==> config.mk <==
export PLATFORM = asap7
export DESIGN_NAME = legv8_instr_packer_flat
export DESIGN_NICKNAME = d
export VERILOG_FILES = /design/src/rtl/legv8_instr_packer_if.sv /design/src/rtl/legv8_instr_packer.sv /design/src/flat_wrapper.sv
export SDC_FILE = /design/constraint.sdc
export NUM_CORES = 1
export LEC_CHECK = 0
export BUFFER_PORTS_ARGS = -buffer_cell BUFx2_ASAP7_75t_R
export CORE_MARGIN = 1
export CORE_UTILIZATION = 50
export CORNER = WC
export CTS_CLUSTER_SIZE = 30
export DETAILED_ROUTE_END_ITERATION = 10
export HOLD_SLACK_MARGIN = 6.0
export PLACE_DENSITY_LB_ADDON = 0.15
export SKIP_CTS_REPAIR_TIMING = 1
export SYNTH_ARGS = -nofsm -noshare
export SYNTH_HDL_FRONTEND = slang
export SYNTH_SLANG_ARGS = --single-unit
==> constraint.sdc <==
# times in ps, capacitances in fF
create_clock -name clk -period 1608 [get_ports clk]
set_clock_uncertainty 15 [all_clocks]
set_input_delay 0 -clock clk [delete_from_list [all_inputs] [get_ports clk]]
set_output_delay 0 -clock clk [all_outputs]
set_load 10 [all_outputs]
==> src/rtl/legv8_instr_packer_if.sv <==
// Request/response bundle for the LEGv8 instruction packer: decoded fields in,
// packed word plus write address and range-error status out.
interface legv8_instr_packer_if #(
    parameter int ERR_W = 16
);
    logic              in_valid;
    logic              in_ready;
    logic [1:0]        in_fmt;
    logic [10:0]       in_opcode;
    logic [4:0]        in_rn;
    logic [4:0]        in_rd;
    logic [63:0]       in_imm;
    logic              out_valid;
    logic              out_ready;
    logic [31:0]       out_instr;
    logic [63:0]       out_addr;
    logic              out_sat;
    logic              err_pulse;
    logic [ERR_W-1:0]  err_count;

    modport master (
        output in_valid, in_fmt, in_opcode, in_rn, in_rd, in_imm, out_ready,
        input  in_ready, out_valid, out_instr, out_addr, out_sat, err_pulse, err_count
    );

    modport slave (
        input  in_valid, in_fmt, in_opcode, in_rn, in_rd, in_imm, out_ready,
        output in_ready, out_valid, out_instr, out_addr, out_sat, err_pulse, err_count
    );
endinterface

==> src/rtl/legv8_instr_packer.sv <==
// Range-checks a signed immediate against its LEGv8 field width and packs D/CB/B/I words.
// Optional clamping of out-of-range immediates: define LEGV8_PACKER_IMM_SAT_EN.
module legv8_instr_packer #(
    parameter logic [63:0] BASE_ADDR = 64'h0,
    parameter int          ADDR_STEP = 4,
    parameter int          ERR_W     = 16
) (
    input logic                   clk,
    input logic                   reset,
    legv8_instr_packer_if.slave   bus
);

    typedef enum logic [1:0] {IDLE, CHECK, HOLD} state_t;

    state_t                state, state_nxt;
    logic [1:0]            fmt_p0;
    logic [10:0]           opcode_p0;
    logic [4:0]            rn_p0;
    logic [4:0]            rd_p0;
    logic signed [63:0]    imm_p0;
    logic signed [63:0]    imm_pack;
    logic [31:0]           instr_p1;
    logic [63:0]           addr_q;
    logic [ERR_W-1:0]      err_cnt;
    logic                  fits;
    logic                  ld_word;
    logic                  err_evt;
    logic                  fire;

    // The immediate fits when sign-extending its low N bits reproduces it.
    function automatic logic imm_fits(input logic [1:0] fmt, input logic signed [63:0] imm);
        logic signed [63:0] ext;
        case (fmt)
            2'd0:    ext = {{55{imm[8]}},  imm[8:0]};
            2'd1:    ext = {{45{imm[18]}}, imm[18:0]};
            2'd2:    ext = {{38{imm[25]}}, imm[25:0]};
            default: ext = {{52{imm[11]}}, imm[11:0]};
        endcase
        return ext == imm;
    endfunction

    function automatic logic signed [63:0] sat_imm(input logic [1:0] fmt,
                                                   input logic signed [63:0] imm);
        logic signed [63:0] lim;
        case (fmt)
            2'd0:    lim = 64'sd1 <<< 8;
            2'd1:    lim = 64'sd1 <<< 18;
            2'd2:    lim = 64'sd1 <<< 25;
            default: lim = 64'sd1 <<< 11;
        endcase
        if (imm_fits(fmt, imm))
            return imm;
        return imm[63] ? -lim : lim - 64'sd1;
    endfunction

    function automatic logic [31:0] pack_word(input logic [1:0] fmt, input logic [10:0] opcode,
                                              input logic [4:0] rn, input logic [4:0] rd,
                                              input logic signed [63:0] imm);
        case (fmt)
            2'd0:    return {opcode[10:0], imm[8:0], 2'b00, rn, rd};
            2'd1:    return {opcode[7:0], imm[18:0], rd};
            2'd2:    return {opcode[5:0], imm[25:0]};
            default: return {opcode[9:0], imm[11:0], rn, rd};
        endcase
    endfunction

    always_ff @(posedge clk) begin
        if (reset)
            state <= IDLE;
        else
            state <= state_nxt;
    end

    always_comb begin
        state_nxt = state;
        ld_word   = 1'b0;
        err_evt   = 1'b0;
        fire      = 1'b0;
        fits      = imm_fits(fmt_p0, imm_p0);
`ifdef LEGV8_PACKER_IMM_SAT_EN
        imm_pack  = sat_imm(fmt_p0, imm_p0);
`else
        imm_pack  = imm_p0;
`endif
        case (state)
            IDLE: begin
                if (bus.in_valid)
                    state_nxt = CHECK;
            end
            CHECK: begin
                err_evt = !fits;
`ifdef LEGV8_PACKER_IMM_SAT_EN
                ld_word   = 1'b1;
                state_nxt = HOLD;
`else
                ld_word   = fits;
                state_nxt = fits ? HOLD : IDLE;
`endif
            end
            HOLD: begin
                if (bus.out_ready) begin
                    fire      = 1'b1;
                    state_nxt = IDLE;
                end
            end
            default: state_nxt = IDLE;
        endcase
    end

    // p0: request capture, data only
    always_ff @(posedge clk) begin
        if (state == IDLE && bus.in_valid) begin
            fmt_p0    <= bus.in_fmt;
            opcode_p0 <= bus.in_opcode;
            rn_p0     <= bus.in_rn;
            rd_p0     <= bus.in_rd;
            imm_p0    <= bus.in_imm;
        end
    end

    // p1: packed word, address and error counter
    always_ff @(posedge clk) begin
        if (reset) begin
            instr_p1 <= 32'h0;
            addr_q   <= BASE_ADDR;
            err_cnt  <= '0;
        end else begin
            if (ld_word)
                instr_p1 <= pack_word(fmt_p0, opcode_p0, rn_p0, rd_p0, imm_pack);
            if (fire)
                addr_q <= addr_q + 64'(ADDR_STEP);
            if (err_evt && err_cnt != {ERR_W{1'b1}})
                err_cnt <= err_cnt + 1'b1;
        end
    end

`ifdef LEGV8_PACKER_IMM_SAT_EN
    logic sat_p1;

    always_ff @(posedge clk) begin
        if (reset)
            sat_p1 <= 1'b0;
        else if (ld_word)
            sat_p1 <= !fits;
        else if (fire)
            sat_p1 <= 1'b0;
    end

    assign bus.out_sat = sat_p1;
`else
    assign bus.out_sat = 1'b0;
`endif

    assign bus.in_ready  = (state == IDLE);
    assign bus.out_valid = (state == HOLD);
    assign bus.out_instr = instr_p1;
    assign bus.out_addr  = addr_q;
    assign bus.err_pulse = err_evt;
    assign bus.err_count = err_cnt;

endmodule

==> src/flat_wrapper.sv <==
// flat-port wrapper written by rule: the top's interface ports become plain ports
module legv8_instr_packer_flat 
#(
    parameter logic [63:0] BASE_ADDR = 64'h0,
    parameter int          ADDR_STEP = 4,
    parameter int          ERR_W     = 16
)
  (clk, reset, bus_in_valid, bus_in_fmt, bus_in_opcode, bus_in_rn, bus_in_rd, bus_in_imm, bus_out_ready, bus_in_ready, bus_out_valid, bus_out_instr, bus_out_addr, bus_out_sat, bus_err_pulse, bus_err_count);
  legv8_instr_packer_if #(.ERR_W(ERR_W)) bus_i ();
  input logic clk;
  input logic reset;
  input wire logic [$bits(bus_i.in_valid)-1:0] bus_in_valid;
  input wire logic [$bits(bus_i.in_fmt)-1:0] bus_in_fmt;
  input wire logic [$bits(bus_i.in_opcode)-1:0] bus_in_opcode;
  input wire logic [$bits(bus_i.in_rn)-1:0] bus_in_rn;
  input wire logic [$bits(bus_i.in_rd)-1:0] bus_in_rd;
  input wire logic [$bits(bus_i.in_imm)-1:0] bus_in_imm;
  input wire logic [$bits(bus_i.out_ready)-1:0] bus_out_ready;
  output wire logic [$bits(bus_i.in_ready)-1:0] bus_in_ready;
  output wire logic [$bits(bus_i.out_valid)-1:0] bus_out_valid;
  output wire logic [$bits(bus_i.out_instr)-1:0] bus_out_instr;
  output wire logic [$bits(bus_i.out_addr)-1:0] bus_out_addr;
  output wire logic [$bits(bus_i.out_sat)-1:0] bus_out_sat;
  output wire logic [$bits(bus_i.err_pulse)-1:0] bus_err_pulse;
  output wire logic [$bits(bus_i.err_count)-1:0] bus_err_count;
  assign bus_i.in_valid = bus_in_valid;
  assign bus_i.in_fmt = bus_in_fmt;
  assign bus_i.in_opcode = bus_in_opcode;
  assign bus_i.in_rn = bus_in_rn;
  assign bus_i.in_rd = bus_in_rd;
  assign bus_i.in_imm = bus_in_imm;
  assign bus_i.out_ready = bus_out_ready;
  assign bus_in_ready = bus_i.in_ready;
  assign bus_out_valid = bus_i.out_valid;
  assign bus_out_instr = bus_i.out_instr;
  assign bus_out_addr = bus_i.out_addr;
  assign bus_out_sat = bus_i.out_sat;
  assign bus_err_pulse = bus_i.err_pulse;
  assign bus_err_count = bus_i.err_count;
  legv8_instr_packer #(.BASE_ADDR(BASE_ADDR), .ADDR_STEP(ADDR_STEP), .ERR_W(ERR_W)) u_core (.clk(clk), .reset(reset), .bus(bus_i));
endmodule
**Yosys cells after proc, flatten, opt, wreduce, memory -nomap -nowiden**

Cells that the tools add are included.

- Flip-flop bits (word level): 201
- Input bits: 91
- Output and inout bits: 116
- Logic and storage cells: 35

- Add/sub/neg operators: 2
- Equality and inequality tests: 8
- Multiplexer cells: 10
- Reduce and logical (&&, ||, !) cells: 6

Operators by type and width:

| operator | count |
|---|---|
| $pmux 64 s3 | 1 |
| $pmux 32 s3 | 1 |
| $add 64x3->64 const B | 1 |
| $eq 64x64->1 | 1 |
| $add 16x1->16 const B | 1 |
| $ne 16x16->1 const B | 1 |
| $mux 2 | 3 |
| $pmux 2 s3 | 1 |
| $eq 2x1->1 const B | 2 |
| $eq 2x2->1 const B | 2 |
| $logic_not 2->1 | 2 |
| $mux 1 | 4 |
| $ne 2x2->1 const B | 2 |
| $logic_and 1x1->1 | 2 |
| $reduce_and 2->1 | 1 |
| $logic_not 1->1 | 1 |

**Longest topological paths before layout**

Gate-level depths: netlist (run 1).

- Depth after elaboration: 6
- Mapped depth: 11

**Worst setup path before layout (run 1)**

OpenSTA, ideal clock, no wires.

- Path kind: reg-to-reg
- Start point: register u_core.addr_q[3] (netlist: u_core.bus.out_addr[3])
- End point: register u_core.addr_q[63] (netlist: u_core.bus.out_addr[63])
- Data arrival time: 657.0 ps
- Required time: 1,565.3 ps
- Setup slack: 908.3 ps
- Stages on the path, launching flop included: 11
- Buffers on the path: 2
- Period minus slack after synthesis: 699.7 ps
- Cell sequence: DFFHQNx1 OR4x1 OR4x1 OR5x1 BUFx3 OR5x1 OR3x1 BUFx6f OR5x1 XNOR2x1 AND2x4

- Longest elaborated chain between the ends: 1

Ends and longest elaborated chain:

| element | RTL line | RTL |
|---|---|---|
| start: declaration | legv8_instr_packer.sv:23 | `logic [63:0] addr_q;` |
| start signal: assignment | legv8_instr_packer.sv:131 | `addr_q <= addr_q + 64'(ADDR_STEP);` |
| $add 64x3->64 | legv8_instr_packer.sv:131 |  |

Every way passes these cells.
A chain may end at the register's enable or synchronous reset.

**Final worst setup path (run 1)**

- Start point: register u_core.fmt_p0[1]
- End point: register u_core.err_cnt[13] (netlist: u_core.bus.err_count[13])

- Longest elaborated chain between the ends: 6
- Elaborated cells on any way between the ends: 8
- Classes of those cells: 3 x eq/ne; 2 x mux; 3 x reduce/logical

Ends and longest elaborated chain:

| element | RTL line | RTL |
|---|---|---|
| start: declaration | legv8_instr_packer.sv:16 | `logic [1:0] fmt_p0;` |
| start signal: assignment | legv8_instr_packer.sv:113 | `fmt_p0 <= bus.in_fmt;` |
| $eq 2x2->1, or another cell as far along | legv8_instr_packer.sv:33 | `case (fmt)` |
| $pmux 64 s3 (*) | legv8_instr_packer.sv:33 |  |
| $eq 64x64->1 (*) | legv8_instr_packer.sv:39 | `return ext == imm;` |
| $logic_not 1->1 (*) | legv8_instr_packer.sv:91 | `err_evt = !fits;` |
| $mux 1 (*) | legv8_instr_packer.sv:85 | `case (state)` |
| $logic_and 1x1->1 (*) | legv8_instr_packer.sv:132 | `if (err_evt && err_cnt != {ERR_W{1'b1}})` |
| end signal: assignment | legv8_instr_packer.sv:133 | `err_cnt <= err_cnt + 1'b1;` |
| end: declaration | legv8_instr_packer.sv:24 | `logic [ERR_W-1:0] err_cnt;` |

Mark *: on every way between the ends. The rest lies on a longest branch, timed or not.

==> results.json, run 1 <==
{
  "io_buffers": 203,
  "diodes": 0,
  "hpwl_um": 2142,
  "syn2layout_area_growth_pct": 29.01,
  "post-place-ws_ps": 728.5,
  "crit_family": "simple AND/OR/NAND/NOR gates",
  "grt_pass1_wl_um": 4478,
  "post-route-min-period_ps": 894.1,
  "wl_m2_um": 1212,
  "grt_max_degree": 93,
  "drt_first_pass_iters": 4,
  "io_pins": 207,
  "startpoint_type": "flip-flop",
  "status": "complete, but fails checks",
  "drc": 0,
  "cpMaxStageDelayCell": "DFFHQNx2",
  "holdPathStages": 5,
  "die_h_um": 18.76,
  "drive_above_1_share": 0.4539,
  "start_util": 0.5108,
  "holdCritPathClass": "in -> reg",
  "cp.buffers_inverters": 2,
  "ys_types": 31,
  "path_cells": "INVx1 -> BUFx2 -> NAND2x1 -> OA211x2 -> AND4x1 -> OA211x2 -> AO21x1 -> OR5x1 -> AND3x1",
  "die_x_um": 18.76,
  "ant_nets": 0,
  "h-tree-depth": 4,
  "gp_congestion": 0.5461,
  "avgRoutedWirePerCell_um": 1.886,
  "yosys.area.top_type": "DFFHQNx1",
  "dieArea_um2": 351.8,
  "clk_latency_ps": 130,
  "gr-usage-all-layers": 0.09765,
  "syn-cell-area_um2": 140.4,
  "leakagePower_nw": 2383,
  "final_util": 0.6590,
  "hold_slack_ps": -38.98,
  "yosysWarnings": 1,
  "nNetsFinal": 1649,
  "core_area_um2": 274.8,
  "tns_ps": 0,
  "routed_wl_um": 3193,
  "violations": "hold timing",
  "synth.area.top_cells": "DFFHQNx1, AO21x1, NOR2x1, OR3x1, OA211x2",
  "slowest_delay_ps": 184,
  "fmax_ghz": 1.118,
  "ys_seq_area_frac": 0.4134,
  "synthCells": 1122,
  "cts_sinks": 199,
  "synth_top_area_share": 0.4134,
  "worstMarginPinSlew_ps": 254.6,
  "critical_path_class": "reg -> reg",
  "fin_crit_sh": 0.5560,
  "grt_pass1_vias": 9267,
  "drv_cap": 0,
  "ys_seq_elements": 199,
  "cp.depth": 9,
  "slew_violations": 0,
  "peakVddDrop_mv": 1.005,
  "critPathArrivalTime_ps": 980,
  "fin_ws_ps": 713.9,
  "max_slew_margin": 0.2044,
  "power-per-cell-area_nw_per_um2": 1556,
  "finalSetupViolations": 0,
  "clock_path_buffers": 2,
  "cts_root_buffer": "BUFx4",
  "cp.required_ps": 1694,
  "dr_total_vias": 11380,
  "critPathMaxFanout": 38,
  "vias_per_cell": 6.720,
  "num_rows": 61,
  "gr-total-overflow": 0,
  "cts_tree": "done",
  "hold_viol": 81,
  "cts_buffers": 17,
  "clk_pin_slew_ps": 34,
  "dr_wl_m4_um": 288,
  "drtIter0Drc": 338,
  "cpMostUsedCell": "OA211x2",
  "avgSynthCellArea_um2": 0.1251,
  "rsz0062_at_grt": "false",
  "endpoint_kind": "flip-flop",
  "wl_m3_um": 1586,
  "reg2reg_depth": 9
}
[flip-flops by register name (all words and copies together), names as in the netlist]
register              flops
u_core.rn_p0              5
u_core.bus.out_instr     32
u_core.fmt_p0             2
u_core.bus.out_addr      62
u_core.rd_p0              5
u_core.state              2
u_core.bus.err_count     16
u_core.imm_p0            64
u_core.opcode_p0         11
[cells in the mapped netlist]
| cell | count |
|---|---|
| AND5x1 | 5 |
| AOI211x1 | 4 |
| AOI21x1 | 10 |
| AO211x2 | 1 |
| NOR3x1 | 2 |
| AO32x1 | 1 |
| NAND2x1 | 23 |
| OR4x1 | 49 |
| DFFHQNx1 | 199 |
| AO31x2 | 1 |
| AND2x4 | 1 |
| INVx1 | 128 |
| AO221x1 | 2 |
| AOI22x1 | 1 |
| OR5x1 | 17 |
| AND2x2 | 45 |
| XNOR2x2 | 33 |
| XNOR2x1 | 4 |
| OA211x2 | 49 |
| AND3x1 | 45 |
| AND4x1 | 12 |
| NOR2x1 | 114 |
| BUFx3 | 1 |
| OR2x2 | 43 |
| BUFx6f | 1 |
| OA21x2 | 11 |
| OAI21x1 | 37 |
| BUFx2 | 76 |
| AO21x1 | 122 |
| TIELOx1 | 1 |
| OR3x1 | 84 |
[area by class of cell]
cell class / count / area, um^2
flip-flops and latches: 199 / 58.06
clock inverters: 11 / 2.274
well taps: 122 / 3.558
fillers: 1429 / 93.72
tie cells: 3 / 0.1312
multi-input cells: 716 / 70.93
clock buffers: 21 / 4.432
repair buffers: 493 / 36.07
inverters: 128 / 5.642
[cells in the final DEF (no fill, tap or decap), types with 5 or more instances in the layout]
cell,instances
OR3x1,84
AOI21x1,10
BUFx10,16
OR4x1,49
OA21x2,11
AND2x2,45
DFFHQNx1,197
CKINVDCx8,5
NAND2x1,23
INVx1,126
XNOR2x2,33
NOR2x1,114
AND4x1,12
OA211x2,49
AND5x1,5
AND3x1,45
BUFx2,491
AO21x1,122
OAI21x1,37
OR5x1,17
OR2x2,43
[path summary, 6_finish.rpt]
path | start | end | slack, ps
setup / recovery | u_core.fmt_p0[1]$_DFFE_PP_ | u_core.bus.err_count[13]$_SDFFE_PP0P_ | 714
hold / removal | bus_in_imm[1] | u_core.imm_p0[1]$_DFFE_PP_ | -39
setup reg to reg | u_core.fmt_p0[1]$_DFFE_PP_ | u_core.bus.err_count[13]$_SDFFE_PP0P_ | 714
hold reg to reg | u_core.bus.err_count[15]$_SDFFE_PP0P_ | u_core.bus.err_count[15]$_SDFFE_PP0P_ | 64
[layer usage]
metal	up-vias	share of wire	track usage
M1	4652	-	-
M2	5967	0.38	0.2358
M3	636	0.50	0.1857
M4	122	0.090	0.03565
M5	0	0.033	0.02246
M6	0	0	0
M7	-	0	0
[cell families after synthesis]
group | after synthesis | synth area share
buffers and inverters | 206 | 0.08101
other | 1 | 0.0003116
AND/OR/NAND/NOR | 440 | 0.2866
XOR/XNOR | 37 | 0.04269
AO/OA/AOI/OAI | 239 | 0.1760
flip-flops | 199 | 0.4134
[stage by stage]
step           hold WS (ps)  cells  power (mW)  area (um^2)
2_1_floorplan        -2.274   1124      0.1681        140.5
3_5_place_dp          23.50   1378      0.1746        153.8
3_3_place_gp          23.16   1378      0.1745        153.8
6_report             -38.98   1693      0.2817        181.1
5_1_grt              -41.80   1693      0.2885        181.1
4_1_cts              -117.4   1410      0.2687        160.5
[worst reg2reg max path, stage delays in order, from the launching register on]
cell      delay (ps)
DFFHQNx2         184
INVx1             34
BUFx2             85
NAND2x1          117
OA211x2           79
AND4x1            44
OA211x2           50
AO21x1           136
OR5x1             86
AND3x1            37
[power breakdown]
group          total (mW)  internal (mW)  switching (mW)
registers           0.133          0.123         0.00914
clock network      0.0973         0.0500          0.0472
logic              0.0513         0.0294          0.0202
total               0.282          0.203          0.0765
Note: power is estimated with default switching activity, not from simulation.
==> run 2: changes to the inputs <==
- ABC_AREA: unset -> 1
- clock period: 1608 -> 831 ps (I/O delays scaled with it)
==> run 2 against run 1 <==
Against the previous run: the flow still finishes with violations (hold timing); sequential power is 92% higher; critical path depth is 2 higher; first-iteration DRC count is 25% lower; global-route usage is 0.27 points higher; hold slack better by 4.4 ps; die area is 16% higher.
==> results.json, run 2 <==
{
  "status": "complete, but fails checks",
  "violations": "hold timing",
  "dr_total_vias": 13180,
  "holdCritPathClass": "in -> reg",
  "largest_reg_flops": 64,
  "endpoint_kind": "output port",
  "peakVddDrop_mv": 1.283,
  "wl_m3_um": 1958,
  "start_util": 0.5036,
  "ys_seq_elements": 199,
  "clk_pin_slew_ps": 27,
  "grt_pass1_vias": 10840,
  "holdPathStages": 5,
  "fin_ws_ps": 39.51,
  "hold_viol": 57,
  "h-tree-depth": 4,
  "final_area_um2": 209.1,
  "nFillCells": 1746,
  "dieArea_um2": 407.3,
  "grt_max_degree": 89,
  "r2r-start": "u_core.fmt_p0[0]$_DFFE_PP_",
  "cts_sinks": 199,
  "ys_types": 40,
  "yosysWarnings": 1,
  "ys_seq_area_frac": 0.3511,
  "avgRoutedWirePerCell_um": 1.898,
  "dr_wl_m4_um": 301,
  "cts_buffers": 17,
  "min_to": "u_core.rd_p0[0]$_DFFE_PP_",
  "fmax_ghz": 1.263,
  "diodes": 0,
  "startpoint_type": "flip-flop",
  "ys.flop_type": "DFFHQNx1",
  "core_area_um2": 328.2,
  "gr-total-overflow": 0,
  "rsz0062_at_grt": "false",
  "top_register": "u_core.imm_p0",
  "ant_nets": 0,
  "avgSynthCellArea_um2": 0.1221,
  "tns_ps": 0,
  "yosysMostFrequentCell": "NOR2x1",
  "nNetsFinal": 1953,
  "async_reset_ff_frac": 0,
  "gr-usage-all-layers": 0.1004,
  "critPathArrivalTime_ps": 776,
  "critical_path_class": "reg -> out",
  "io_pins": 207,
  "syn2layout_area_growth_pct": 26.53,
  "worstMarginPinSlew_ps": 292.9,
  "final_cell_mix": "BUFx2, NOR2x1, DFFHQNx1, INVx1, AO21x1",
  "min_from": "bus_in_rd[0]",
  "r2r_setup_slack_ps": 134,
  "post-route-min-period_ps": 791.5,
  "synth_top_area_share": 0.3511,
  "synth.area.top_cells": "DFFHQNx1, NOR2x1, AO21x1, OAI21x1, INVx1",
  "synthCells": 1354,
  "cts_root_buffer": "BUFx4",
  "final_util": 0.6371,
  "wl_m2_um": 1425,
  "drtIter0Drc": 253,
  "critPathMaxFanout": 17,
  "leakagePower_nw": 2570,
  "critPathLaunch": "u_core.fmt_p0[0]$_DFFE_PP_",
  "die_h_um": 20.18,
  "gp_congestion": 0.5579,
  "syn-cell-area_um2": 165.3,
  "finalSetupViolations": 0,
  "r2r_end": "u_core.bus.out_instr[0]$_SDFFE_PP0P_",
  "clk_latency_ps": 129,
  "routed_wl_um": 3808,
  "placed_area_um2": 179.3,
  "num_rows": 67,
  "synth_common_cells": "NOR2x1, DFFHQNx1, INVx1, AO21x1, OAI21x1",
  "drt_first_pass_iters": 4,
  "hold_slack_ps": -34.62,
  "cts_tree": "done",
  "drc": 0,
  "die_x_um": 20.18,
  "fin_crit_sh": 0.9525,
  "yosys.area.top_type": "DFFHQNx1",
  "max_slew_margin": 0.08481,
  "slew_violations": 0,
  "post-place-ws_ps": 129.0,
  "cp.required_ps": 816,
  "grt_pass1_wl_um": 5324,
  "drive_above_1_share": 0.3900,
  "top_layer_used": "M5",
  "clock_path_buffers": 2,
  "drv_cap": 0,
  "power-per-cell-area_nw_per_um2": 2626,
  "final_common_cell": "BUFx2",
  "reg2reg_depth": 12,
  "io_buffers": 203,
  "hpwl_um": 2551,
  "vias_per_cell": 6.572
}
run 2: where the power goes:
part	internal [mW]	total, mW	leakage [nW]	switching [mW]
Sequential	0.240	0.255	546	0.0145
Combinational	0.0606	0.120	1920	0.0577
Clock	0.0949	0.174	104	0.0793
Total	0.395	0.549	2570	0.152
run 2: worst max-delay path by stage:
stage	endpoint	slack (ps)	depth (start not counted)
after floorplan	u_core.bus.out_addr[43]$_SDFFE_PP0P_	258	10
after global placement	u_core.bus.out_instr[3]$_SDFFE_PP0P_	140	12
after CTS	bus_err_pulse	26	10
after global routing	bus_err_pulse	9	11
after detailed placement	u_core.bus.out_instr[0]$_SDFFE_PP0P_	129	12
final	bus_err_pulse	40	11
run 2: routing by layer:
layer	vias to the layer above	global-route usage
M1	5420	-
M2	6927	0.2363
M3	680	0.1991
M4	156	0.02686
M5	0	0.02713
M6	0	0
M7	-	0
run 2: cells by family after synthesis:
logic type | count (synthesis) | synth area share
and+or+nand+nor | 526 | 0.3171
AOI/OAI and AO/OA | 349 | 0.2264
buffers and inverters | 262 | 0.08857
DFF | 199 | 0.3511
xor gates and xnor gates | 17 | 0.01650
other | 1 | 0.0002646
run 2: critical path: stages (launching register included):
cell      delay [ps]
DFFHQNx2         138
BUFx2             65
XOR2x2            67
NOR2x1            24
OAI21x1           19
NAND2x1           21
NOR2x1            31
NAND2x1           30
NOR2x1            21
AOI21x1           20
BUFx2            102
BUFx2             94
run 2: cell type report:
cell class / count / area (um^2) / share of cell area
clock buffer: 25 / 4.797 / 0.02294
clock inverter: 4 / 0.3645 / 0.001743
inverter: 195 / 8.733 / 0.04176
multi-input combinational: 893 / 92.66 / 0.4431
sequential: 199 / 58.04 / 0.2776
tap: 134 / 3.907 / 0.01869
tie: 3 / 0.1312 / 0.0006275
timing repair buffer: 553 / 40.49 / 0.1936
run 2: metrics by stage:
stage,instances,hold WS [ps],total power [mW]
finish,2006,-34.62,0.5491
global route,2006,-41.29,0.5635
CTS,1669,-122.5,0.5201
detailed placement,1640,18.71,0.3514
global placement,1640,17.50,0.3514
floorplan,1356,-11.09,0.3384
==> run 3: changes to the inputs <==
- clock period: 831 -> 1001 ps (I/O delays scaled with it)
==> run 3 against run 2 <==
Against the previous run: the flow still finishes with violations (hold timing); non-clock buffer count down 8; cell count is 0.30% lower; first-iteration DRC count increased by 15%; utilization increased by 0.39 points; sequential power shrank 17%; register-to-register slack improved by 14 ps; worst setup slack better by 39 ps; sequential share of layout area down 0.18 points; clock power grew 5%; clock-buffer cell count rose by 2; die area stayed put.
==> results.json, run 3 (synthesis results as in run 2) <==
{
  "critical_path_class": "reg -> out",
  "leakagePower_nw": 2599,
  "fmax_ghz": 1.084,
  "slew_violations": 0,
  "top_register": "u_core.imm_p0",
  "violations": "hold timing",
  "routed_wl_um": 3852,
  "final_cells": 2000,
  "crit_family": "simple AND/OR/NAND/NOR gates",
  "gr-total-overflow": 0,
  "hold_slack_ps": -39.18,
  "hold_viol": 68,
  "final_cell_mix": "BUFx2, NOR2x1, DFFHQNx1, INVx1, AO21x1",
  "dieArea_um2": 407.3,
  "largest_reg_flops": 64,
  "cts_tree": "done",
  "peakVddDrop_mv": 1.194,
  "start_util": 0.5036,
  "cts_sinks": 199,
  "grt_pass1_vias": 10790,
  "final_util": 0.6410,
  "startpoint_type": "flip-flop",
  "slowest_delay_ps": 170,
  "drive_above_1_share": 0.3880,
  "cp.required_ps": 986,
  "finalSetupViolations": 0,
  "dr_total_vias": 13230,
  "syn2layout_area_growth_pct": 27.30,
  "drv_cap": 0,
  "grt_max_degree": 93,
  "drt_first_pass_iters": 4,
  "path_cells": "NOR2x2 -> NAND2x2 -> NAND2x2 -> INVx1 -> AOI21x1 -> NAND2x1 -> NAND2x1 -> INVx1 -> NOR2x1 -> AOI21x1 -> BUFx3 -> BUFx2",
  "drtIter0Drc": 290,
  "die_h_um": 20.18,
  "max_slew_margin": 0.1368,
  "tns_ps": 0,
  "fin_ws_ps": 78.41,
  "total_power_uw": 493.0,
  "clk_latency_ps": 133,
  "ff_latch_area_um2": 58.03,
  "final_area_um2": 210.4,
  "critPathArrivalTime_ps": 908,
  "multiInputGateArea_um2": 92.57,
  "cpMaxStageDelayCell": "DFFHQNx1",
  "h-tree-depth": 4,
  "num_rows": 67,
  "worstMarginPinSlew_ps": 276.2,
  "cp.buffers_inverters": 4,
  "gp_congestion": 0.5522,
  "clock_path_buffers": 2,
  "grt_pass1_wl_um": 5313,
  "avgRoutedWirePerCell_um": 1.926,
  "placed_cells": 1634,
  "ant_nets": 0,
  "io_buffers": 203,
  "holdCritPathClass": "in -> reg",
  "drc": 0,
  "hpwl_um": 2584,
  "placed_area_um2": 178.9,
  "post-place-ws_ps": 159.3,
  "rsz0062_at_grt": "false",
  "die_x_um": 20.18,
  "vias_per_cell": 6.615,
  "gr-usage-all-layers": 0.1006,
  "fin_crit_sh": 0.9217,
  "clk_pin_slew_ps": 28,
  "cts_root_buffer": "BUFx4",
  "nNetsFinal": 1944,
  "cts_buffers": 17,
  "nFillCells": 1718,
  "endpoint_kind": "output port",
  "critPathMaxFanout": 30,
  "core_area_um2": 328.2,
  "power-per-cell-area_nw_per_um2": 2343,
  "post-route-min-period_ps": 922.6,
  "final_common_cell": "BUFx2",
  "diodes": 0,
  "status": "complete, but fails checks",
  "io_pins": 207
}
## run 3: cell count changes in the layout (fill, tap and decap cells not counted), sizes merged
| cell | previous run | this run |
|---|---|---|
| CKINVDC | 0 | 1 |
| BUF | 578 | 572 |
| NOR2 | 227 | 226 |
## run 3: worst paths after layout
check | cells after the start | slack (ps) | startpoint | endpoint
hold / removal | 5 | -39 | bus_in_imm[11] | u_core.imm_p0[11]$_DFFE_PP_
setup / recovery | 12 | 78 | u_core.fmt_p0[1]$_DFFE_PP_ | bus_err_pulse
setup reg to reg | 13 | 148 | u_core.fmt_p0[0]$_DFFE_PP_ | u_core.bus.out_instr[8]$_SDFFE_PP0P_
hold reg to reg | 1 | 64 | u_core.bus.err_count[15]$_SDFFE_PP0P_ | u_core.bus.err_count[15]$_SDFFE_PP0P_
## run 3: cell type report
type,instances,share of cell area
multi-input combinational,892,0.4400
sequential,199,0.2758
timing repair buffer,545,0.1895
inverter,195,0.04151
clock buffer,27,0.03042
tap,134,0.01857
clock inverter,5,0.003673
tie,3,0.0006237
## run 3: where the power goes
group / internal (mW) / switching, mW / total, mW / leakage (nW)
Clock: 0.110 / 0.0720 / 0.182 / 146
Combinational: 0.0500 / 0.0472 / 0.0991 / 1910
Sequential: 0.199 / 0.0129 / 0.212 / 545
Total: 0.358 / 0.132 / 0.493 / 2600
## run 3: metal layers
metal,vias up,track usage,routed length (um)
M1,5404,-,-
M2,6977,0.2322,1440
M3,700,0.2021,1990
M4,149,0.02772,294
M5,0,0.02813,126
M6,0,0,0
M7,-,0,0
## run 3: worst min-delay path, delay by kind of cell
family	cells	cell delay [ps]
buf+inv	4	101
compound gates	1	29
